Note: the PDK is modified. The flow below ran on ASAP7 with modified .lib files, in which the cells' delays, pin capacitances and power were randomly rescaled. The results are therefore not those of the original ASAP7. The other PDK files (.lef, .gds, wire RC) are unchanged.

===== src/rtl/stacker_pkg.sv =====
// stacker_pkg: shared types and default constants for the stacker sequencer.
//   state_t        - sequencer FSM states (IDLE, RUN, SETTLE, OVER)
//   DB_CYCLES      - default debounce hold time, in clk cycles
//   BASE_DIV       - default move-tick period at height 0
//   DIV_STEP       - default period reduction per stack level
//   MIN_DIV        - default floor on the move-tick period
//   SETTLE_CYCLES  - cycles the datapath needs after a placement (UPDATE/CHECK)
package stacker_pkg;

  localparam int unsigned DB_CYCLES     = 500000;
  localparam int unsigned BASE_DIV      = 2000000;
  localparam int unsigned DIV_STEP      = 150000;
  localparam int unsigned MIN_DIV       = 400000;
  localparam int unsigned SETTLE_CYCLES = 2;

  typedef enum logic [1:0] {
    IDLE   = 2'd0,
    RUN    = 2'd1,
    SETTLE = 2'd2,
    OVER   = 2'd3
  } state_t;

endpackage


===== src/rtl/stacker_sequencer_btn_debounce.sv =====
// btn_debounce: synchronizes a raw button level, accepts a new level only after
// it has been stable for DB_CYCLES consecutive cycles, and emits a one-cycle
// pulse on every accepted 0->1 transition.
//   clk   - clock
//   rst   - asynchronous active-high reset
//   in    - raw button level, asynchronous to clk
//   pulse - one-cycle pulse per accepted press
module btn_debounce #(
  parameter int unsigned DB_CYCLES = stacker_pkg::DB_CYCLES
) (
  input  logic clk,
  input  logic rst,
  input  logic in,
  output logic pulse
);

  logic [1:0]  sync_reg;
  logic        level_reg;
  logic        pulse_reg;
  logic [31:0] cnt_reg;

  always_ff @(posedge clk or posedge rst) begin
    if (rst) begin
      sync_reg  <= 2'b00;
      level_reg <= 1'b0;
      pulse_reg <= 1'b0;
      cnt_reg   <= '0;
    end else begin
      sync_reg  <= {sync_reg[0], in};
      pulse_reg <= 1'b0;
      if (sync_reg[1] == level_reg) begin
        // Level agrees with the accepted one: any partial count is abandoned.
        cnt_reg <= '0;
      end else if (cnt_reg == DB_CYCLES - 32'd1) begin
        // This is the DB_CYCLES-th consecutive cycle at the new level.
        level_reg <= sync_reg[1];
        pulse_reg <= sync_reg[1];
        cnt_reg   <= '0;
      end else begin
        cnt_reg <= cnt_reg + 32'd1;
      end
    end
  end

  assign pulse = pulse_reg;

endmodule


===== src/rtl/stacker_sequencer.sv =====
// stacker_sequencer: game sequencer for the block stacker. Debounces the centre
// button, runs the IDLE/RUN/SETTLE/OVER state machine and produces the move-tick
// that advances the moving block, with a period that shrinks as the stack grows.
//   clk       - clock
//   rst       - asynchronous active-high reset
//   btn_raw   - raw centre-button level
//   height    - current stack height (0..10) from the datapath
//   game_over - level-high when the datapath has ended the game
//   move_tick - one-cycle pulse advancing the moving block (RUN only)
//   place     - one-cycle pulse per debounced press (every state)
//   running   - high while in RUN
//   cur_div   - move-tick period currently in force
// Build option: define STACKER_SPEEDUP_EN to make the period depend on height;
// otherwise the period is fixed at BASE_DIV.
module stacker_sequencer #(
  parameter int unsigned DB_CYCLES = stacker_pkg::DB_CYCLES,
  parameter int unsigned BASE_DIV  = stacker_pkg::BASE_DIV,
  parameter int unsigned DIV_STEP  = stacker_pkg::DIV_STEP,
  parameter int unsigned MIN_DIV   = stacker_pkg::MIN_DIV
) (
  input  logic        clk,
  input  logic        rst,
  input  logic        btn_raw,
  input  logic [4:0]  height,
  input  logic        game_over,
  output logic        move_tick,
  output logic        place,
  output logic        running,
  output logic [31:0] cur_div
);

  import stacker_pkg::*;

  state_t      state_reg, state_next;
  logic [31:0] div_cnt_reg;
  logic [31:0] cur_div_reg;
  logic [31:0] target_div;

  btn_debounce #(
    .DB_CYCLES(DB_CYCLES)
  ) u_debounce (
    .clk  (clk),
    .rst  (rst),
    .in   (btn_raw),
    .pulse(place)
  );

`ifdef STACKER_SPEEDUP_EN
  logic [31:0] step_prod;

  // Saturate at MIN_DIV without ever letting the subtraction wrap.
  always_comb begin
    step_prod = 32'(height) * DIV_STEP;
    if (step_prod >= BASE_DIV) begin
      target_div = MIN_DIV;
    end else if ((BASE_DIV - step_prod) < MIN_DIV) begin
      target_div = MIN_DIV;
    end else begin
      target_div = BASE_DIV - step_prod;
    end
  end
`else
  logic [31:0] unused_cfg;

  assign target_div = BASE_DIV;
  assign unused_cfg = DIV_STEP ^ MIN_DIV ^ {27'd0, height};
`endif

  // State register.
  always_ff @(posedge clk or posedge rst) begin
    if (rst) begin
      state_reg <= IDLE;
    end else begin
      state_reg <= state_next;
    end
  end

  // Next-state logic. In RUN, game_over takes priority over a simultaneous press.
  always_comb begin
    state_next = state_reg;
    case (state_reg)
      IDLE:    if (place) state_next = RUN;
      RUN: begin
        if (game_over)  state_next = OVER;
        else if (place) state_next = SETTLE;
      end
      SETTLE: begin
        if (div_cnt_reg == SETTLE_CYCLES - 32'd1) begin
          state_next = game_over ? OVER : RUN;
        end
      end
      OVER:    if (place) state_next = IDLE;
      default: state_next = IDLE;
    endcase
  end

  // Outputs.
  always_comb begin
    running   = (state_reg == RUN);
    move_tick = (state_reg == RUN) && (div_cnt_reg == cur_div_reg - 32'd1);
    cur_div   = cur_div_reg;
  end

  // Shared counter: the move divider in RUN, the settle timer in SETTLE.
  // The period is only re-sampled at a wrap or on entry to RUN, so a height
  // change never cuts short a period that is already running.
  always_ff @(posedge clk or posedge rst) begin
    if (rst) begin
      div_cnt_reg <= '0;
      cur_div_reg <= BASE_DIV;
    end else if (state_next != state_reg) begin
      div_cnt_reg <= '0;
      if (state_next == RUN) begin
        cur_div_reg <= target_div;
      end
    end else if (state_reg == RUN) begin
      if (move_tick) begin
        div_cnt_reg <= '0;
        cur_div_reg <= target_div;
      end else begin
        div_cnt_reg <= div_cnt_reg + 32'd1;
      end
    end else if (state_reg == SETTLE) begin
      div_cnt_reg <= div_cnt_reg + 32'd1;
    end else begin
      div_cnt_reg <= '0;
    end
  end

endmodule


===== config.mk =====
export PLATFORM = asap7
export DESIGN_NAME = stacker_sequencer
export DESIGN_NICKNAME = d
export VERILOG_FILES = /design/src/rtl/stacker_pkg.sv /design/src/rtl/stacker_sequencer_btn_debounce.sv /design/src/rtl/stacker_sequencer.sv
export SDC_FILE = /design/constraint.sdc
export NUM_CORES = 1
export LEC_CHECK = 0
export BUFFER_PORTS_ARGS = -buffer_cell BUFx2_ASAP7_75t_R
export CELL_PAD_IN_SITES_DETAIL_PLACEMENT = 1
export CELL_PAD_IN_SITES_GLOBAL_PLACEMENT = 2
export CORE_MARGIN = 0.75
export CORE_UTILIZATION = 30
export CORNER = TC
export DETAILED_ROUTE_END_ITERATION = 8
export PLACE_DENSITY = 0.64
export SLEW_MARGIN = 20
export SYNTH_ARGS = -nofsm -noshare
export SYNTH_HDL_FRONTEND = slang
export SYNTH_SLANG_ARGS = --single-unit
export TC_NLDM_LIB_FILES = /design/modified/asap7sc7p5t_AO_RVT_TT_nldm_211120.lib /design/modified/asap7sc7p5t_INVBUF_RVT_TT_nldm_220122.lib /design/modified/asap7sc7p5t_OA_RVT_TT_nldm_211120.lib /design/modified/asap7sc7p5t_SIMPLE_RVT_TT_nldm_211120.lib /design/modified/asap7sc7p5t_SEQ_RVT_TT_nldm_220123.lib

===== constraint.sdc =====
# times in ps, capacitances in fF
create_clock -name clk -period 300 [get_ports clk]
set_input_delay 45 -clock clk [delete_from_list [all_inputs] [get_ports clk]]
set_output_delay 45 -clock clk [all_outputs]
set_load 5 [all_outputs]

===== asap7_excerpts/config.mk =====
# Excerpt of asap7/config.mk
# A value set with ?= is a default, which the design's own settings replace.
export DONT_USE_CELLS          = *x1p*_ASAP7* *xp*_ASAP7*
export DONT_USE_CELLS          += SDF* ICG*
export IO_PLACER_H             ?= M4
export IO_PLACER_V             ?= M5
export PLACE_DENSITY ?= 0.60
export MIN_ROUTING_LAYER       ?= M2
export MIN_CLK_ROUTING_LAYER   ?= M4
export MAX_ROUTING_LAYER       ?= M7

===== asap7_excerpts/tech.lef =====
# Excerpt of asap7/lef/asap7_tech_1x_201209.lef
LAYER M1
  TYPE ROUTING ;
  DIRECTION VERTICAL ;
  PITCH 0.036 ;
  WIDTH 0.018 ;
END M1
LAYER M2
  TYPE ROUTING ;
  DIRECTION HORIZONTAL ;
  WIDTH 0.018 ;
  PITCH 0.045 0.036 ;
END M2
LAYER M3
  TYPE ROUTING ;
  DIRECTION VERTICAL ;
  PITCH 0.036 ;
  WIDTH 0.018 ;
END M3
LAYER M4
  TYPE ROUTING ;
  DIRECTION HORIZONTAL ;
  PITCH 0.048 ;
  WIDTH 0.024 ;
END M4
LAYER M5
  TYPE ROUTING ;
  DIRECTION VERTICAL ;
  PITCH 0.048 ;
  WIDTH 0.024 ;
END M5
LAYER M6
  TYPE ROUTING ;
  DIRECTION HORIZONTAL ;
  PITCH 0.064 ;
  WIDTH 0.032 ;
END M6
LAYER M7
  TYPE ROUTING ;
  DIRECTION VERTICAL ;
  PITCH 0.064 ;
  WIDTH 0.032 ;
  TYPE ROUTING ;
  DIRECTION VERTICAL ;
END M7
# Excerpt of asap7/lef/asap7sc7p5t_28_R_1x_220121a.lef
SITE asap7sc7p5t
  CLASS CORE ;
  SIZE 0.054 BY 0.270 ;
END asap7sc7p5t

===== asap7_excerpts/setRC.tcl =====
# Excerpt of asap7/setRC.tcl
# Resistance in kohm and capacitance in fF, per um of wire. Final timing uses extracted values instead.
set_layer_rc -layer M2 -resistance 4.62311E-02 -capacitance 1.84542E-01
set_layer_rc -layer M3 -resistance 3.63251E-02 -capacitance 1.53955E-01
set_layer_rc -layer M4 -resistance 2.03083E-02 -capacitance 1.89434E-01
set_layer_rc -layer M5 -resistance 1.93005E-02 -capacitance 1.71593E-01
set_layer_rc -layer M6 -resistance 1.18619E-02 -capacitance 1.76146E-01
set_layer_rc -layer M7 -resistance 1.25311E-02 -capacitance 1.47030E-01
set_wire_rc -signal -resistance 3.23151E-02 -capacitance 1.73323E-01
set_wire_rc -clock -resistance 5.13971E-02 -capacitance 1.44549E-01

===== asap7_excerpts/modified/cells.lib =====
/* modified .lib: these are not the original PDK's values */
/* An excerpt, not the whole library; the values are the modified ones that the flow read. It holds,
   for a selection of cell families, the type with the most instances after synthesis of run 1. Some
   cells of the worst setup path after layout of run 1 are included. Some of that path's arcs have
   their delay table, with only the index points near the path's slews and loads. Further tables are
   examples, with their first few index points only. Units and nominal conditions, the same in each
   file, are given once. Everything else is left out. */
/* /design/modified/asap7sc7p5t_AO_RVT_TT_nldm_211120.lib (modified) */
library (asap7sc7p5t_AO_RVT_TT_nldm_211120) {
  delay_model : table_lookup;
  capacitive_load_unit (1,ff);
  leakage_power_unit : "1pW";
  time_unit : "1ps";
  voltage_unit : "1V";
  nom_voltage : 0.7;
  lu_table_template (delay_template_7x7_x1) {
    variable_1 : input_net_transition;
    variable_2 : total_output_net_capacitance;
  }
  cell (AO221x1_ASAP7_75t_R) {
    area : 0.1458;
    leakage_power () {
      value : 87.0525;
    }
    pin (Y) {
      direction : output;
      function : "(A1 * A2) + (B1 * B2) + (C)";
      max_capacitance : 46.08;
      timing () {
        related_pin : "A1";
        timing_sense : positive_unate;
        timing_type : combinational;
        cell_rise (delay_template_7x7_x1) {
          index_1 ("5, 10, 20");
          index_2 ("0.72, 1.44, 2.88");
          values ( \
            "16.0031, 18.3814, 22.4591", \
            "16.9036, 19.2798, 23.3572", \
            "18.9429, 21.3246, 25.3908" \
          );
        }
      }
    }
    pin (A1) {
      direction : input;
      capacitance : 0.358652;
    }
    pin (A2) {
      direction : input;
      capacitance : 0.332581;
    }
    pin (B1) {
      direction : input;
      capacitance : 0.393555;
    }
    pin (B2) {
      direction : input;
      capacitance : 0.368565;
    }
    pin (C) {
      direction : input;
      capacitance : 0.36606;
    }
  }
}
/* /design/modified/asap7sc7p5t_INVBUF_RVT_TT_nldm_220122.lib (modified) */
library (asap7sc7p5t_INVBUF_RVT_TT_nldm_211120) {
  lu_table_template (delay_template_7x7_x1) {
    variable_1 : input_net_transition;
    variable_2 : total_output_net_capacitance;
  }
  cell (BUFx2_ASAP7_75t_R) {
    area : 0.0729;
    leakage_power () {
      value : 126.876;
    }
    pin (Y) {
      direction : output;
      function : "A";
      max_capacitance : 92.16;
    }
    pin (A) {
      direction : input;
      capacitance : 0.544965;
    }
  }
  cell (BUFx6f_ASAP7_75t_R) {
    area : 0.1458;
    pin (Y) {
      direction : output;
      function : "A";
      max_capacitance : 184.32;
      timing () {
        related_pin : "A";
        timing_sense : positive_unate;
        timing_type : combinational;
        cell_rise (delay_template_7x7_x1) {
          index_1 ("10, 20, 40");
          index_2 ("2.88, 5.76, 11.52");
          values ( \
            "17.8977, 20.5317, 25.1736", \
            "21.5008, 24.1241, 28.7467", \
            "26.9342, 29.6379, 34.3112" \
          );
        }
      }
    }
    pin (A) {
      direction : input;
      capacitance : 1.22693;
    }
  }
  cell (INVx1_ASAP7_75t_R) {
    area : 0.04374;
    leakage_power () {
      value : 27.6258;
    }
    pin (Y) {
      direction : output;
      function : "!A";
      max_capacitance : 46.08;
    }
    pin (A) {
      direction : input;
      capacitance : 0.551736;
    }
  }
  cell (INVx2_ASAP7_75t_R) {
    area : 0.05832;
    pin (Y) {
      direction : output;
      function : "!A";
      max_capacitance : 92.16;
      timing () {
        related_pin : "A";
        timing_sense : negative_unate;
        timing_type : combinational;
        cell_rise (delay_template_7x7_x1) {
          index_1 ("5, 10, 20, 40");
          index_2 ("1.44, 2.88");
          values ( \
            "6.88308, 9.97962", \
            "8.77611, 11.8586", \
            "11.7349, 15.7084", \
            "15.761, 21.2885" \
          );
        }
      }
    }
    pin (A) {
      direction : input;
      capacitance : 1.0616;
    }
  }
}
/* /design/modified/asap7sc7p5t_OA_RVT_TT_nldm_211120.lib (modified) */
library (asap7sc7p5t_OA_RVT_TT_nldm_211120) {
  lu_table_template (delay_template_7x7_x1) {
    variable_1 : input_net_transition;
    variable_2 : total_output_net_capacitance;
  }
  cell (OAI21x1_ASAP7_75t_R) {
    area : 0.11664;
    leakage_power () {
      value : 102.262;
    }
    pin (Y) {
      direction : output;
      function : "(!A1 * !A2) + (!B)";
      max_capacitance : 46.08;
      timing () {
        related_pin : "A1";
        timing_sense : negative_unate;
        timing_type : combinational;
        cell_rise (delay_template_7x7_x1) {
          index_1 ("5, 10, 20");
          index_2 ("0.72, 1.44");
          values ( \
            "8.67854, 11.0724", \
            "9.95282, 12.3707", \
            "12.596, 15.1393" \
          );
        }
      }
    }
    pin (A1) {
      direction : input;
      capacitance : 1.10128;
    }
    pin (A2) {
      direction : input;
      capacitance : 0.942972;
    }
    pin (B) {
      direction : input;
      capacitance : 1.23818;
    }
  }
}
/* /design/modified/asap7sc7p5t_SIMPLE_RVT_TT_nldm_211120.lib (modified) */
library (asap7sc7p5t_SIMPLE_RVT_TT_nldm_211120) {
  lu_table_template (delay_template_7x7_x1) {
    variable_1 : input_net_transition;
    variable_2 : total_output_net_capacitance;
  }
  power_lut_template (power_template_7x7_x1) {
    variable_1 : input_transition_time;
    variable_2 : total_output_net_capacitance;
  }
  cell (AND3x1_ASAP7_75t_R) {
    area : 0.08748;
    leakage_power () {
      value : 52.3952;
    }
    pin (Y) {
      direction : output;
      function : "(A * B * C)";
      max_capacitance : 46.08;
      timing () {
        related_pin : "A";
        timing_sense : positive_unate;
        timing_type : combinational;
        cell_rise (delay_template_7x7_x1) {
          index_1 ("5, 10");
          index_2 ("0.72, 1.44, 2.88");
          values ( \
            "17.5226, 20.5485, 25.7234", \
            "18.5592, 21.623, 26.7384" \
          );
        }
      }
      internal_power () {
        related_pin : "C";
        rise_power (power_template_7x7_x1) {
          index_1 ("5, 10, 20");
          index_2 ("0.72, 1.44, 2.88");
          values ( \
            "0.0759583, 0.0792718, 0.0828331", \
            "0.0734605, 0.0766221, 0.0802048", \
            "0.0697781, 0.0726466, 0.0744262" \
          );
        }
      }
    }
    pin (A) {
      direction : input;
      capacitance : 0.548472;
    }
    pin (B) {
      direction : input;
      capacitance : 0.514304;
    }
    pin (C) {
      direction : input;
      capacitance : 0.51363;
    }
  }
  cell (NAND2x1_ASAP7_75t_R) {
    area : 0.08748;
    leakage_power () {
      value : 62.0401;
    }
    pin (Y) {
      direction : output;
      function : "(!A) + (!B)";
      max_capacitance : 46.08;
      timing () {
        related_pin : "A";
        timing_sense : negative_unate;
        timing_type : combinational;
        cell_rise (delay_template_7x7_x1) {
          index_1 ("5, 10, 20");
          index_2 ("0.72, 1.44");
          values ( \
            "8.09414, 10.4062", \
            "9.43215, 11.8201", \
            "12.2855, 14.6285" \
          );
        }
      }
      internal_power () {
        related_pin : "B";
        rise_power (power_template_7x7_x1) {
          index_1 ("5, 10, 20");
          index_2 ("0.72, 1.44");
          values ( \
            "0.22104, 0.229833", \
            "0.212344, 0.219233", \
            "0.203742, 0.208984" \
          );
        }
      }
    }
    pin (A) {
      direction : input;
      capacitance : 0.891165;
    }
    pin (B) {
      direction : input;
      capacitance : 0.891298;
    }
  }
  cell (NOR2x1_ASAP7_75t_R) {
    area : 0.08748;
    leakage_power () {
      value : 45.9552;
    }
    pin (Y) {
      direction : output;
      function : "(!A * !B)";
      max_capacitance : 46.08;
      timing () {
        related_pin : "A";
        timing_sense : negative_unate;
        timing_type : combinational;
        cell_rise (delay_template_7x7_x1) {
          index_1 ("5, 10, 20");
          index_2 ("0.72, 1.44, 2.88");
          values ( \
            "7.97669, 10.388, 15.1384", \
            "9.26898, 11.6994, 16.4744", \
            "11.3208, 14.0251, 18.8258" \
          );
        }
      }
    }
    pin (A) {
      direction : input;
      capacitance : 0.921251;
    }
    pin (B) {
      direction : input;
      capacitance : 0.935806;
    }
  }
  cell (OR3x1_ASAP7_75t_R) {
    area : 0.08748;
    leakage_power () {
      value : 46.4297;
    }
    pin (Y) {
      direction : output;
      function : "(A) + (B) + (C)";
      max_capacitance : 46.08;
    }
    pin (A) {
      direction : input;
      capacitance : 0.508698;
    }
    pin (B) {
      direction : input;
      capacitance : 0.475633;
    }
    pin (C) {
      direction : input;
      capacitance : 0.475879;
    }
  }
  cell (OR4x1_ASAP7_75t_R) {
    area : 0.10206;
    pin (Y) {
      direction : output;
      function : "(A) + (B) + (C) + (D)";
      max_capacitance : 46.08;
      timing () {
        related_pin : "A";
        timing_sense : positive_unate;
        timing_type : combinational;
        cell_fall (delay_template_7x7_x1) {
          index_1 ("20, 40");
          index_2 ("0.72, 1.44");
          values ( \
            "27.5509, 30.7731", \
            "32.0797, 35.279" \
          );
        }
      }
    }
    pin (A) {
      direction : input;
      capacitance : 0.51271;
    }
    pin (B) {
      direction : input;
      capacitance : 0.474595;
    }
    pin (C) {
      direction : input;
      capacitance : 0.471088;
    }
    pin (D) {
      direction : input;
      capacitance : 0.48782;
    }
  }
  cell (OR5x2_ASAP7_75t_R) {
    area : 0.13122;
    pin (Y) {
      direction : output;
      function : "(A) + (B) + (C) + (D) + (E)";
      max_capacitance : 92.16;
      timing () {
        related_pin : "D";
        timing_sense : positive_unate;
        timing_type : combinational;
        cell_fall (delay_template_7x7_x1) {
          index_1 ("5, 10, 20");
          index_2 ("1.44, 2.88");
          values ( \
            "43.3871, 47.5057", \
            "44.3329, 48.4373", \
            "45.9384, 50.0562" \
          );
        }
      }
    }
    pin (A) {
      direction : input;
      capacitance : 0.44471;
    }
    pin (B) {
      direction : input;
      capacitance : 0.403751;
    }
    pin (C) {
      direction : input;
      capacitance : 0.402165;
    }
    pin (D) {
      direction : input;
      capacitance : 0.403471;
    }
    pin (E) {
      direction : input;
      capacitance : 0.435326;
    }
  }
  cell (TIEHIx1_ASAP7_75t_R) {
    area : 0.04374;
    leakage_power () {
      value : 0.605015;
    }
    pin (H) {
      direction : output;
      function : "1";
    }
  }
  cell (XOR2x2_ASAP7_75t_R) {
    area : 0.16038;
    leakage_power () {
      value : 186.65;
    }
    pin (Y) {
      direction : output;
      function : "(A * !B) + (!A * B)";
      max_capacitance : 92.16;
      timing () {
        related_pin : "A";
        timing_sense : positive_unate;
        timing_type : combinational;
        when : "!B";
        cell_rise (delay_template_7x7_x1) {
          index_1 ("5, 10");
          index_2 ("1.44, 2.88, 5.76");
          values ( \
            "16.798, 19.6469, 24.5294", \
            "17.6777, 20.5247, 25.4071" \
          );
        }
      }
    }
    pin (A) {
      direction : input;
      capacitance : 0.727461;
    }
    pin (B) {
      direction : input;
      capacitance : 0.767904;
    }
  }
}
/* /design/modified/asap7sc7p5t_SEQ_RVT_TT_nldm_220123.lib (modified) */
library (asap7sc7p5t_SEQ_RVT_TT_nldm_220123) {
  lu_table_template (delay_template_7x7) {
    variable_1 : input_net_transition;
    variable_2 : total_output_net_capacitance;
  }
  power_lut_template (passive_power_template_7x1) {
    variable_1 : input_transition_time;
  }
  cell (DFFASRHQNx1_ASAP7_75t_R) {
    area : 0.37908;
    leakage_power () {
      value : 196.217;
    }
    pin (QN) {
      direction : output;
      function : "IQN";
      max_capacitance : 46.08;
      timing () {
        related_pin : "CLK";
        timing_sense : non_unate;
        timing_type : rising_edge;
        cell_fall (delay_template_7x7) {
          index_1 ("20, 40, 80");
          index_2 ("1.44, 2.88, 5.76");
          values ( \
            "40.4588, 46.276, 54.8721", \
            "44.0844, 49.9033, 58.502", \
            "49.3441, 55.1646, 63.7657" \
          );
        }
      }
    }
    pin (CLK) {
      direction : input;
      capacitance : 0.449012;
      internal_power () {
        when : "(!D * !RESETN * !SETN * !QN)";
        rise_power (passive_power_template_7x1) {
          index_1 ("5, 10, 20");
          values ( \
            "0.250993, 0.248262, 0.243674" \
          );
        }
      }
    }
    pin (D) {
      direction : input;
      capacitance : 0.544829;
    }
    pin (RESETN) {
      direction : input;
      capacitance : 0.717596;
    }
    pin (SETN) {
      direction : input;
      capacitance : 1.04707;
    }
    ff (IQN,IQNN) {
      clear : "!SETN";
      clocked_on : "CLK";
      next_state : "!D";
      preset : "!RESETN";
    }
  }
}

# results with the modified .lib
# After elaboration in Yosys (flattened, before gate mapping)
# Index checks and enable logic that the tools add are counted.
[word_totals]
ff_bits = 102
inputBits = 9
out_inout_bits = 35
elab_cells = 46
[classes]
add_sub_neg = 3
eq_ne = 10
muxes = 19
bitwise = 1
reduce_logical = 6
[op_table]
columns = ["operator", "count"]
rows = [
  ["32-bit two-way mux", 10],
  ["32-bit by 1-bit adder with 32-bit output (second input constant)", 2],
  ["32-bit by 1-bit == test with 1-bit output (second input constant)", 1],
  ["32-bit by 19-bit == test with 1-bit output (second input constant)", 1],
  ["32-bit == test", 1],
  ["32-bit by 1-bit subtractor with 32-bit output (second input constant)", 1],
  ["2-bit two-way mux", 6],
  ["2-bit one-hot mux with 4 select lines", 1],
  ["2-bit by 1-bit == test with 1-bit output (second input constant)", 2],
  ["2-bit == test (second input constant)", 2],
  ["2-bit nonzero test", 2],
  ["3-bit AND reduction", 1],
  ["2-bit logical NOT", 1],
  ["1-bit two-way mux", 2],
  ["2-bit by 1-bit != test with 1-bit output (second input constant)", 1],
  ["2-bit != test", 1],
  ["2-bit AND reduction", 1],
  ["1-bit == test", 1],
  ["1-bit logical AND", 1],
  ["1-bit NOT", 1],
]

# Logic depth before layout (Yosys ltp)
# Gate-level depths: netlist of run 1.
[depth]
depth_word = 6
depth_mapped = 7
mapped_depth_nobuf = 5

# Hierarchy
# A second synthesis of run 1 with hierarchy kept.
[unflattened]
hier_cells = 408
hier_area_um2 = 59.093
[by_module_without_submodules]
columns = ["mod", "instances", "cells_per_inst", "area_per_inst_um2", "seq_area_each_um2"]
rows = [
  ["stacker_sequencer", 1, 231, 32.163, 12.889],
  ["btn_debounce", 1, 177, 26.929, 13.647],
]

# Worst setup path after synthesis of run 1
# No wires, ideal clock.
[synth_path]
path_kind = "reg-to-output"
start = "register div_cnt_reg[0]"
end = "output move_tick"
arrival_ps = 210.3
required_ps = 255.0
path_slack_ps = 44.7
stages_incl_launch_ff = 6
n_path_buf = 1
path_cell_list = "DFFASRHQNx1 > OR4x1 > BUFx6f > OR4x2 > OR5x2 > INVx1"
[synth_between]
elab_chain_len = 2
[synth_rtl]
columns = ["item", "line_no", "source"]
rows = [
  ["start, declared", "stacker_sequencer.sv:35", "logic [31:0] div_cnt_reg;"],
  ["start signal, assigned", "stacker_sequencer.sv:121", "div_cnt_reg <= div_cnt_reg + 32'd1;"],
  ["start signal, assigned", "stacker_sequencer.sv:124", "div_cnt_reg <= div_cnt_reg + 32'd1;"],
  ["32-bit == test", "stacker_sequencer.sv:100", "move_tick = (state_reg == RUN) && (div_cnt_reg == cur_div_reg - 32'd1);"],
  ["1-bit logical AND", "stacker_sequencer.sv:100", ""],
  ["end, declared", "stacker_sequencer.sv:26", "output logic move_tick,"],
]
# Every way passes these cells.

# Worst setup path in the final report of run 1
[layout_path]
start = "register div_cnt_reg[2]"
end = "output move_tick"
# Same word-level chain as after synthesis.

# Use of the excerpt's cells after synthesis of run 1
[synth_cells_by_type]
columns = ["lib_cell", "count", "total_area_um2"]
rows = [
  ["DFFASRHQNx1", 70, 26.536],
  ["AND3x1", 43, 3.762],
  ["BUFx2", 38, 2.770],
  ["NAND2x1", 34, 2.974],
  ["OR3x1", 32, 2.799],
  ["OR4x1", 25, 2.552],
  ["OAI21x1", 19, 2.216],
  ["INVx1", 17, 0.744],
  ["XOR2x2", 16, 2.566],
  ["NOR2x1", 5, 0.437],
  ["BUFx6f", 2, 0.292],
  ["AO221x1", 1, 0.146],
  ["OR5x2", 1, 0.131],
  ["TIEHIx1", 1, 0.044],
  ["types not in the excerpt (17)", 77, 7.859],
  ["all cells", 381, 55.827],
]

# Cell delays on the worst setup path of the routed design of run 1
# With extracted wires. A load is pins plus wire; the timer also models wire resistance, so a delay can differ from the table's value at that load.
[layout_path_start]
path_kind = "reg-to-output"
launch_clk_at_ps = 69.1
[layout_arcs]
columns = ["lib_cell", "arc", "edges", "wire_delay_in_ps", "input_slew_ps", "output_load_fF", "arc_delay_ps"]
rows = [
  ["DFFASRHQNx1", "CLK->QN", "rise->fall", 0.0, 23.5, 2.83, 46.5],
  ["OR4x1", "A->Y", "fall->fall", 0.4, 24.6, 1.25, 30.9],
  ["OR4x2", "C->Y", "fall->fall", 0.1, 14.1, 1.72, 37.5],
  ["OR5x2", "D->Y", "fall->fall", 0.2, 14.3, 1.36, 44.8],
  ["INVx2", "A->Y", "fall->rise", 0.2, 15.1, 1.38, 10.1],
  ["BUFx6f", "A->Y", "rise->rise", 0.1, 10.8, 5.15, 20.0],
]
[layout_path_end]
arrival_ps = 260.5
required_ps = 255.0
path_slack_ps = -5.5

# results with the modified .lib
==> run_results.csv, run 1 <==
group,metric,value,unit
status,outcome,"complete, but fails checks",
status,violations,"negative setup slack",
worst_setup_path,critPathMaxFanout,4,
worst_setup_path,crit_chain,"OR4x1, OR4x2, OR5x2, INVx2, BUFx6f",
worst_setup_path,arrival,260,ps
detailed_routing,avgViaCountPerCell,6.332,
synth,synth_cell_types,31,
placed_design,pre_cts_ws,44.47,ps
placed_design,place_hpwl,741,um
timing,finalSetupViolations,1,
clock_tree,clk_pin_slew_worst_paths,24,ps
detailed_routing,first_iter_violations,70,
worst_setup_path,r2r-start,"u_debounce.cnt_reg[1]",
grt,globalRouteOverflowTotal,0,
timing,worstMarginPinSlew,138.5,ps
timing,post-route-min-period,305.5,ps
grt,grt_usage,6.044,%
placed_design,routabilityCongestion,0.5298,
finish,fin_nets,492,
pwr,power_leakage,31.96,nW
finish,drive_above_1_share,24.64,%
clock_tree,root_buffer,"BUFx4",
floorplanning,die_area,229.3,um2
worst_setup_path,cpPeakStageDelay,47,ps
worst_setup_path,worstSetupStartpoint,"div_cnt_reg[2]",
timing,setup_slack,-5.467,ps
detailed_routing,route.detailed.drc,0,
timing,fin_crit_sh,101.8,%
clock_tree,ctsLongestPathBuffers,2,
floorplanning,die_w,15.14,um
synth,synth_top_area_share,47.53,%
placed_design,port_buffers,6,
finish,synthToLayoutAreaGrowth,16.27,%
synth,async_flop_share,100.0,%
clock_tree,numCtsBuffers,9,
detailed_routing,ant_nets,0,
finish,antennaDiodeCount,0,
synth,synth.most_common_cell,"DFFASRHQNx1",
job,cap_violations,0,
floorplanning,dieHeight,15.14,um
worst_setup_path,cpMaxStageDelayCell,"DFFASRHQNx1",
timing,fmax,3.274,GHz
timing,slew_violations,0,
timing,fin_skew,4.819,ps
synth,syn_area,55.83,um2
floorplanning,ioPinCount,44,
detailed_routing,drt_first_pass_iters,4,
detailed_routing,wirelength,1.088,mm
detailed_routing,route.detailed.wl_per_inst,1.853,um
timing,hold_violations,0,
finish,utilization,35.33,%
worst_setup_path,path_class,"register to output pin",
synth,yosysWarnings,1,
synth,synth-seq-area-share,47.53,%
synth,synth_area_leaders,"DFFASRHQNx1 (48%), AND3x1 (6.7%), NAND2x1 (5.3%), OR3x1 (5.0%), BUFx2 (5.0%)",
synth,syn_inst,381,
timing,max_slew_margin,56.72,%
detailed_routing,vias,3717,
finish,fillCellCount,1059,
pwr,power_density,5620,nW/um2
worst_setup_path,start_kind,"register",
clock_tree,worstSkewPairLatency,70,ps
clock_tree,htreeDepth,3,
synth,ys_seq_elements,70,
floorplanning,start_util,30.39,%
floorplanning,core_area,183.7,um2
timing,rsz0062_at_grt,"true",
clock_tree,cts_tree,"built",
worst_setup_path,crit_required,255,ps
worst_hold_path,hold_class,"primary input to register",
grt,grt_pass1_wl,1.761,mm
synth,synthFlopType,"DFFASRHQNx1",
synth,yosysTopAreaCell,"DFFASRHQNx1",
synth,ys_top_cells_by_count,"DFFASRHQNx1 (70), AND3x1 (43), BUFx2 (38), NAND2x1 (34), OR3x1 (32)",
pwr,ir_drop,1.705,mV
clock_tree,numClockSinks,70,
grt,grt_max_degree,71,
worst_hold_path,hp-start,"game_over",
grt,grt_pass1_vias,3694,
worst_setup_path,cp-end-kind,"output pin",
floorplanning,rows,50,
synth,postSynthAreaPerCell,0.1465,um2
worst max-delay path: cells and delay by family (launching register included):
family,cells,cell delay [ps]
buffers and inverters,2,30
DFF,1,47
and+or+nand+nor,3,113
logic make-up (layout without fill, tap and decap cells):
family,count (synthesis),in the layout,share of synthesized area (%)
compound gates,34,34,7.078
xor+xnor,17,17,4.884
buf+inv,59,65,7.130
flops,70,70,47.53
other cells,2,102,0.1567
simple gates,199,199,33.22
power breakdown:
group          internal (W)  switching (W)
logic            0.00000376      0.0000282
clock network     0.0000974      0.0000909
registers          0.000143     0.00000142
total              0.000244       0.000121
final cells by class:
class / instances / area [um2] / share of cell area, %
Inverter: 17 / 0.7727 / 1.190
Timing Repair Buffer: 33 / 2.960 / 4.560
Clock buffer: 15 / 1.691 / 2.606
Multi-Input combinational cell: 250 / 25.57 / 39.40
Sequential cell: 70 / 26.54 / 40.88
Tap cell: 100 / 2.916 / 4.492
Tie cell: 102 / 4.461 / 6.873
per-layer routing:
metal  wire [um]  share of wire (%)  track usage, %
M7             0                  0               0
M6             0                  0               0
M5            31                2.8           1.668
M4            50                4.6           2.349
M3           571                 52           12.94
M2           434                 40           12.41
per-stage QoR:
step	TNS (ps)	cell area, um2	total power, W	instances	hold WS [ps]
floorplan	0	60.20	0.0001839	481	31.51
global placement	0	60.89	0.0001804	550	32.19
finish	-5.467	64.91	0.0003648	587	17.65
global route	-16.34	64.91	0.0003811	587	12.77
CTS	-10.56	63.95	0.0003699	576	14.89
detailed placement	0	60.89	0.0001805	550	32.01
placed cells by master (no fill, tap or decap), types with 2 or more instances in the layout:
cell,instances
AND3x1,43
OA21x2,5
OR5x1,5
TIEHIx1,77
INVx1,15
OAI21x1,19
OR2x2,11
BUFx2,10
XOR2x2,16
TIELOx1,25
BUFx6f,3
BUFx4,9
NOR2x1,5
OR3x1,32
DFFASRHQNx1,70
BUFx3,23
INVx2,2
OA211x2,7
NOR3x1,2
AND4x1,8
AND2x2,23
NAND2x1,34
AND5x1,4
OR4x1,25
AND5x2,2
BUFx8,2
worst paths after layout:
path,endpoint,cells after the start,slack (ps)
min in group asynchronous,u_debounce.level_reg,3,23
max,move_tick,5,-5
min,state_reg[1],3,18
min reg2reg,u_debounce.sync_reg[1],1,32
max in group asynchronous,div_cnt_reg[27],3,237
max reg2reg,u_debounce.cnt_reg[25],5,48
repair_timing:
| action | in CTS | in global routing |
|---|---|---|
| resized for setup | 6 | 0 |
| setup buffers | 9 | 11 |
| pin swaps | 3 | 7 |
| hold endpoints to repair | 1 | 0 |
| setup endpoints to repair | 1 | 1 |
| hold buffers | 2 | 0 |
(Power assumes the default switching activity.)
==> run 2: changes to the inputs <==
--- a/config.mk
+++ b/config.mk
@@ -5,6 +5,7 @@
 export SDC_FILE = /design/constraint.sdc
 export NUM_CORES = 1
 export LEC_CHECK = 0
+export ABC_AREA = 1
 export BUFFER_PORTS_ARGS = -buffer_cell BUFx2_ASAP7_75t_R
 export CELL_PAD_IN_SITES_DETAIL_PLACEMENT = 1
 export CELL_PAD_IN_SITES_GLOBAL_PLACEMENT = 2
# results with the modified .lib
==> run_results.csv, run 2 <==
group,metric,value,unit
synth,ys_seq_elements,70,
synth,yosysTopAreaCell,"DFFASRHQNx1",
timing,slew_violations,0,
worst_setup_path,worstSetupStartpoint,"div_cnt_reg[15]",
worst_setup_path,crit_chain,"INVx1, NAND3x1, OR3x1, NOR3x1, AND3x1, BUFx6f",
worst_setup_path,worstReg2RegEnd,"div_cnt_reg[1]",
placed_design,routabilityCongestion,0.5196,
floorplanning,rows,56,
worst_setup_path,start_kind,"register",
job,cap_violations,0,
detailed_routing,drt_first_pass_iters,2,
timing,fin_skew,5.973,ps
pwr,power_leakage,35.94,nW
worst_hold_path,hold_class,"primary input to register",
timing,max_slew_margin,55.18,%
timing,worstMarginPinSlew,143.4,ps
detailed_routing,wirelength,1.269,mm
pwr,pwr-share-clk,55.3,%
finish,fin_cells,722,
synth,synth.most_common_cell,"NOR2x1",
worst_hold_path,hp-start,"game_over",
finish,fillCellCount,1309,
grt,grt_usage,5.807,%
worst_setup_path,cp-endpoint,"move_tick",
pwr,p_comb_share,12.1,%
clock_tree,cts_tree,"built",
worst_setup_path,critPathMaxFanout,4,
finish,synthToLayoutAreaGrowth,12.14,%
pwr,p_seq_share,32.6,%
clock_tree,htreeDepth,3,
timing,fin_tns_setup,0,ps
worst_setup_path,cpPeakStageDelay,51,ps
synth,synth_cell_types,32,
placed_design,dp_cells,700,
clock_tree,worstSkewPairLatency,72,ps
worst_setup_path,crit_required,255,ps
detailed_routing,vias,4190,
detailed_routing,route.detailed.wl_per_inst,1.758,um
finish,final_common_cell,"TIEHIx1",
synth,synthFlopType,"DFFASRHQNx1",
floorplanning,start_util,30.31,%
grt,grt_max_degree,30,
timing,fin_crit_sh,96.06,%
synth,synth_area_leaders,"DFFASRHQNx1 (38%), NOR2x1 (9.6%), NAND2x1 (7.7%), NOR2x2 (5.0%), INVx1 (4.0%)",
floorplanning,ioPinCount,44,
timing,rsz0062_at_grt,"false",
placed_design,place_hpwl,977.9,um
worst_setup_path,r2r_slack,42,ps
timing,post-route-min-period,288.2,ps
synth,syn_inst,515,
finish,fin_nets,614,
pwr,intPower,0.0003049,W
detailed_routing,ant_nets,0,
clock_tree,ctsLongestPathBuffers,2,
clock_tree,numCtsBuffers,9,
synth,yosysWarnings,1,
finish,final_cell_mix,"TIEHIx1 (77), NOR2x1 (75), DFFASRHQNx1 (70), INVx1 (63), NAND2x1 (61)",
clock_tree,root_buffer,"BUFx4",
detailed_routing,first_iter_violations,41,
pwr,switchingPower,0.0001524,W
pwr,swShare,33.32,%
floorplanning,die_w,16.72,um
synth,ys_top_cells_by_count,"NOR2x1 (76), DFFASRHQNx1 (70), INVx1 (64), NAND2x1 (61), BUFx2 (33)",
finish,drive_above_1_share,20.33,%
timing,finalSetupViolations,0,
status,outcome,"completed",
floorplanning,die_area,279.7,um2
synth,syn_area,69.53,um2
synth,synth_top_area_share,38.16,%
worst_setup_path,arrival,243,ps
synth,async_flop_share,100.0,%
grt,globalRouteOverflowTotal,0,
worst_setup_path,cp-end-kind,"output pin",
worst_setup_path,r2r-start,"div_cnt_reg[19]",
pwr,power_density,5866,nW/um2
timing,fmax,3.470,GHz
placed_design,port_buffers,6,
finish,antennaDiodeCount,0,
clock_tree,numClockSinks,70,
worst_setup_path,cpMaxStageDelayCell,"DFFASRHQNx1",
floorplanning,core_area,229.4,um2
detailed_routing,route.detailed.drc,0,
floorplanning,dieHeight,16.72,um
synth,synth-seq-area-share,38.16,%
worst_setup_path,path_class,"register to output pin",
pwr,ir_drop,2.153,mV
clock_tree,clk_pin_slew_worst_paths,27,ps
grt,grt_pass1_wl,2.072,mm
grt,grt_pass1_vias,4299,
synth,postSynthAreaPerCell,0.1350,um2
detailed_routing,avgViaCountPerCell,5.803,
worst_setup_path,r2r_cells,9,
timing,hold_violations,0,
[run 2: per-layer routing]
layer	up-vias	wire, um	part of all wire (%)	track usage (%)
M1	1670	-	-	-
M2	2381	506	40	11.99
M3	92	685	54	12.79
M4	47	34	2.7	1.457
M5	0	43	3.4	1.876
M6	0	0	0	0
M7	-	0	0	0
[run 2: cell families (layout without fill, tap and decap cells)]
logic type / Yosys count / count (layout) / synth area share [%]
AND/OR/NAND/NOR: 251 / 251 / 36.49
other: 2 / 102 / 0.1258
buffers and inverters: 107 / 102 / 9.205
XOR/XNOR: 25 / 25 / 5.766
flip-flops: 70 / 70 / 38.16
AO/OA/AOI/OAI: 60 / 60 / 10.25
[run 2: power groups by stage]
stage / sequential (W) / combinational [W] / clock, W
finish: 0.000149 / 0.0000556 / 0.000253
global route: 0.000149 / 0.0000591 / 0.000268
CTS: 0.000149 / 0.0000559 / 0.000259
detailed placement: 0.000154 / 0.0000554 / 0
global placement: 0.000154 / 0.0000549 / 0
floorplan: 0.000154 / 0.0000573 / 0
[run 2: final cells by class]
cell class | count | area [um2] | area share [%]
Tap cell | 112 | 3.266 | 4.188
Clock inverter | 1 | 0.1021 | 0.1309
Clock buffer | 15 | 2.318 | 2.973
Timing Repair Buffer | 17 | 1.618 | 2.076
Inverter | 69 | 3.106 | 3.983
Sequential cell | 70 | 26.54 | 34.03
Multi-Input combinational cell | 336 | 36.57 | 46.90
Tie cell | 102 | 4.461 | 5.722
[run 2: through the flow]
stage	hold slack, ps	cell area, um2	worst slack (ps)	utilization [%]	total power, W
finish	7.416	77.97	11.81	33.99	0.0004574
global route	3.156	77.97	0.7508	33.99	0.0004763
detailed placement	31.87	74.93	52.44	32.66	0.0002094
global placement	31.67	74.93	54.86	32.66	0.0002088
floorplan	31.51	73.91	59.29	-	0.0002111
CTS	5.197	77.68	0.7586	33.86	0.0004642
[run 2: worst min path at each step]
stage                                         to  slack [ps]  cells past startpoint
after CTS                           state_reg[1]           5                      4
final                               state_reg[1]           7                      4
after global routing                state_reg[1]           3                      4
after floorplan           u_debounce.sync_reg[1]          32                      1
after global placement    u_debounce.sync_reg[1]          32                      1
after detailed placement  u_debounce.sync_reg[1]          32                      1
[run 2: worst max-delay path, delay by kind of cell (launching register included)]
kind | cells | cell delay [ps]
simple gates | 4 | 74
buf+inv | 2 | 45
flops | 1 | 51
[run 2: repair_timing]
item	CTS	global route
hold buffers	2	0
resized for setup	1	2
endpoints found under the setup margin	1	1
hold endpoints to repair	1	0
pin swaps	0	1
setup buffers	2	2
==> run 3: changes to the inputs <==
--- a/config.mk
+++ b/config.mk
@@ -14,6 +14,7 @@
 export CORNER = TC
 export DETAILED_ROUTE_END_ITERATION = 8
 export PLACE_DENSITY = 0.64
+export RECOVER_POWER = 25
 export SLEW_MARGIN = 20
 export SYNTH_ARGS = -nofsm -noshare
 export SYNTH_HDL_FRONTEND = slang
# results with the modified .lib
==> run_results.csv, run 3 (synthesis results as in run 2) <==
group,metric,value,unit
detailed_routing,route.detailed.drc,0,
pwr,ir_drop,2.153,mV
grt,grt_pass1_wl,2.072,mm
floorplanning,core_area,229.4,um2
worst_setup_path,start_kind,"register",
detailed_routing,wirelength,1.267,mm
worst_setup_path,crit_required,255,ps
pwr,switchingPower,0.0001523,W
clock_tree,worstSkewPairLatency,72,ps
pwr,p_comb_share,12.0,%
detailed_routing,top_layer,"M5",
timing,max_slew_margin,18.08,%
placed_design,port_buffers,6,
clock_tree,root_buffer,"BUFx4",
floorplanning,rows,56,
pwr,power_leakage,35.68,nW
finish,fin_nets,614,
finish,final_cell_mix,"TIEHIx1 (77), NOR2x1 (75), DFFASRHQNx1 (70), INVx1 (64), NAND2x1 (61)",
finish,final_common_cell,"TIEHIx1",
pwr,power_density,5870,nW/um2
floorplanning,dieHeight,16.72,um
timing,fin_crit_sh,96.17,%
floorplanning,ioPinCount,44,
pwr,pwr-share-clk,55.4,%
pwr,swShare,33.35,%
worst_setup_path,critPathMaxFanout,4,
floorplanning,die_w,16.72,um
worst_setup_path,path_class,"register to output pin",
detailed_routing,route.m4.wl,32,um
finish,drive_above_1_share,20.16,%
detailed_routing,route.detailed.wl_per_inst,1.755,um
status,outcome,"completed",
finish,antennaDiodeCount,0,
clock_tree,numCtsBuffers,9,
detailed_routing,vias,4169,
detailed_routing,wl_m2,508,um
timing,post-route-min-period,288.5,ps
grt,grt_pass1_vias,4299,
finish,synthToLayoutAreaGrowth,11.91,%
job,cap_violations,0,
pwr,intPower,0.0003044,W
worst_setup_path,arrival,244,ps
detailed_routing,first_iter_violations,41,
clock_tree,htreeDepth,3,
worst_hold_path,hold_class,"primary input to register",
clock_tree,cts_tree,"built",
floorplanning,die_area,279.7,um2
timing,slew_violations,0,
detailed_routing,drt_first_pass_iters,2,
pwr,p_seq_share,32.6,%
clock_tree,clk_pin_slew_worst_paths,26,ps
timing,timing.hold.ws,7.442,ps
grt,grt_max_degree,30,
timing,fmax,3.466,GHz
placed_design,routabilityCongestion,0.5196,
timing,rsz0062_at_grt,"false",
grt,grt_usage,5.807,%
placed_design,place_hpwl,977.9,um
clock_tree,ctsLongestPathBuffers,2,
timing,finalSetupViolations,0,
worst_setup_path,cp-end-kind,"output pin",
finish,fillCellCount,1310,
timing,worstMarginPinSlew,262.2,ps
floorplanning,start_util,30.31,%
timing,fin_tns_setup,0,ps
detailed_routing,avgViaCountPerCell,5.774,
timing,fin_skew,5.867,ps
detailed_routing,routed-wl-m3,683,um
placed_design,pre_cts_ws,52.44,ps
detailed_routing,ant_nets,0,
timing,hold_violations,0,
grt,globalRouteOverflowTotal,0,
clock_tree,numClockSinks,70,
timing,setup_slack,11.49,ps
-- run 3: cell type report --
type                    instances  area, um2  area share [%]
clock buffers                  15      2.318           2.979
clock inverters                 1     0.1021          0.1312
inverters                      69      3.091           3.972
multi-input cells             336      36.57           46.99
flip-flops and latches         70      26.54           34.10
well taps                     112      3.266           4.197
tie cells                     102      4.461           5.734
repair buffers                 17      1.473           1.892
-- run 3: worst paths after layout --
path | slack [ps] | endpoint | depth (start not counted) | from
setup / recovery | 11 | move_tick | 7 | div_cnt_reg[20]
hold / removal | 7 | state_reg[1] | 4 | game_over
setup reg to reg | 42 | div_cnt_reg[1] | 9 | div_cnt_reg[19]
hold reg to reg | 31 | u_debounce.sync_reg[1] | 1 | u_debounce.sync_reg[0]
max in group asynchronous | 102 | div_cnt_reg[20] | 3 | rst
min in group asynchronous | 55 | u_debounce.sync_reg[1] | 2 | rst
-- run 3: layer usage --
| layer | global-route usage [%] | vias to the layer above |
|---|---|---|
| M7 | 0 | - |
| M6 | 0 | 0 |
| M5 | 1.876 | 0 |
| M4 | 1.457 | 47 |
| M3 | 12.79 | 84 |
| M2 | 11.99 | 2368 |
| M1 | - | 1670 |
-- run 3: metrics by stage --
step / total power, W / instances / cell area [um2] / utilization, %
2_1_floorplan: 0.0002111 / 615 / 73.91 / -
3_3_place_gp: 0.0002088 / 700 / 74.93 / 32.66
3_5_place_dp: 0.0002094 / 700 / 74.93 / 32.66
4_1_cts: 0.0004642 / 720 / 77.68 / 33.86
5_1_grt: 0.0004756 / 722 / 77.81 / 33.92
6_report: 0.0004568 / 722 / 77.81 / 33.92
-- run 3: power groups by stage --
stage / sequential, W / clock [W] / combinational (W)
after floorplan: 0.000154 / 0 / 0.0000573
after global placement: 0.000154 / 0 / 0.0000549
after detailed placement: 0.000154 / 0 / 0.0000554
after CTS: 0.000149 / 0.000259 / 0.0000559
after global routing: 0.000149 / 0.000268 / 0.0000584
final: 0.000149 / 0.000253 / 0.0000548
-- run 3: critical path, cell delays in order, from the launching register on --
cell and delay (ps):
DFFASRHQNx1 50, NOR2x2 13, AND2x2 16, INVx1 10, OR3x1 25, NOR3x1 9
AND3x1 24, BUFx6f 23
-- run 3: repair_timing --
item,4_1_cts,5_1_grt
gates cloned,0,0
hold buffers,2,0
pin swaps,0,1
endpoints found under the hold margin,1,0
resized for setup,1,2
setup endpoints to repair,1,1
setup buffers,2,2
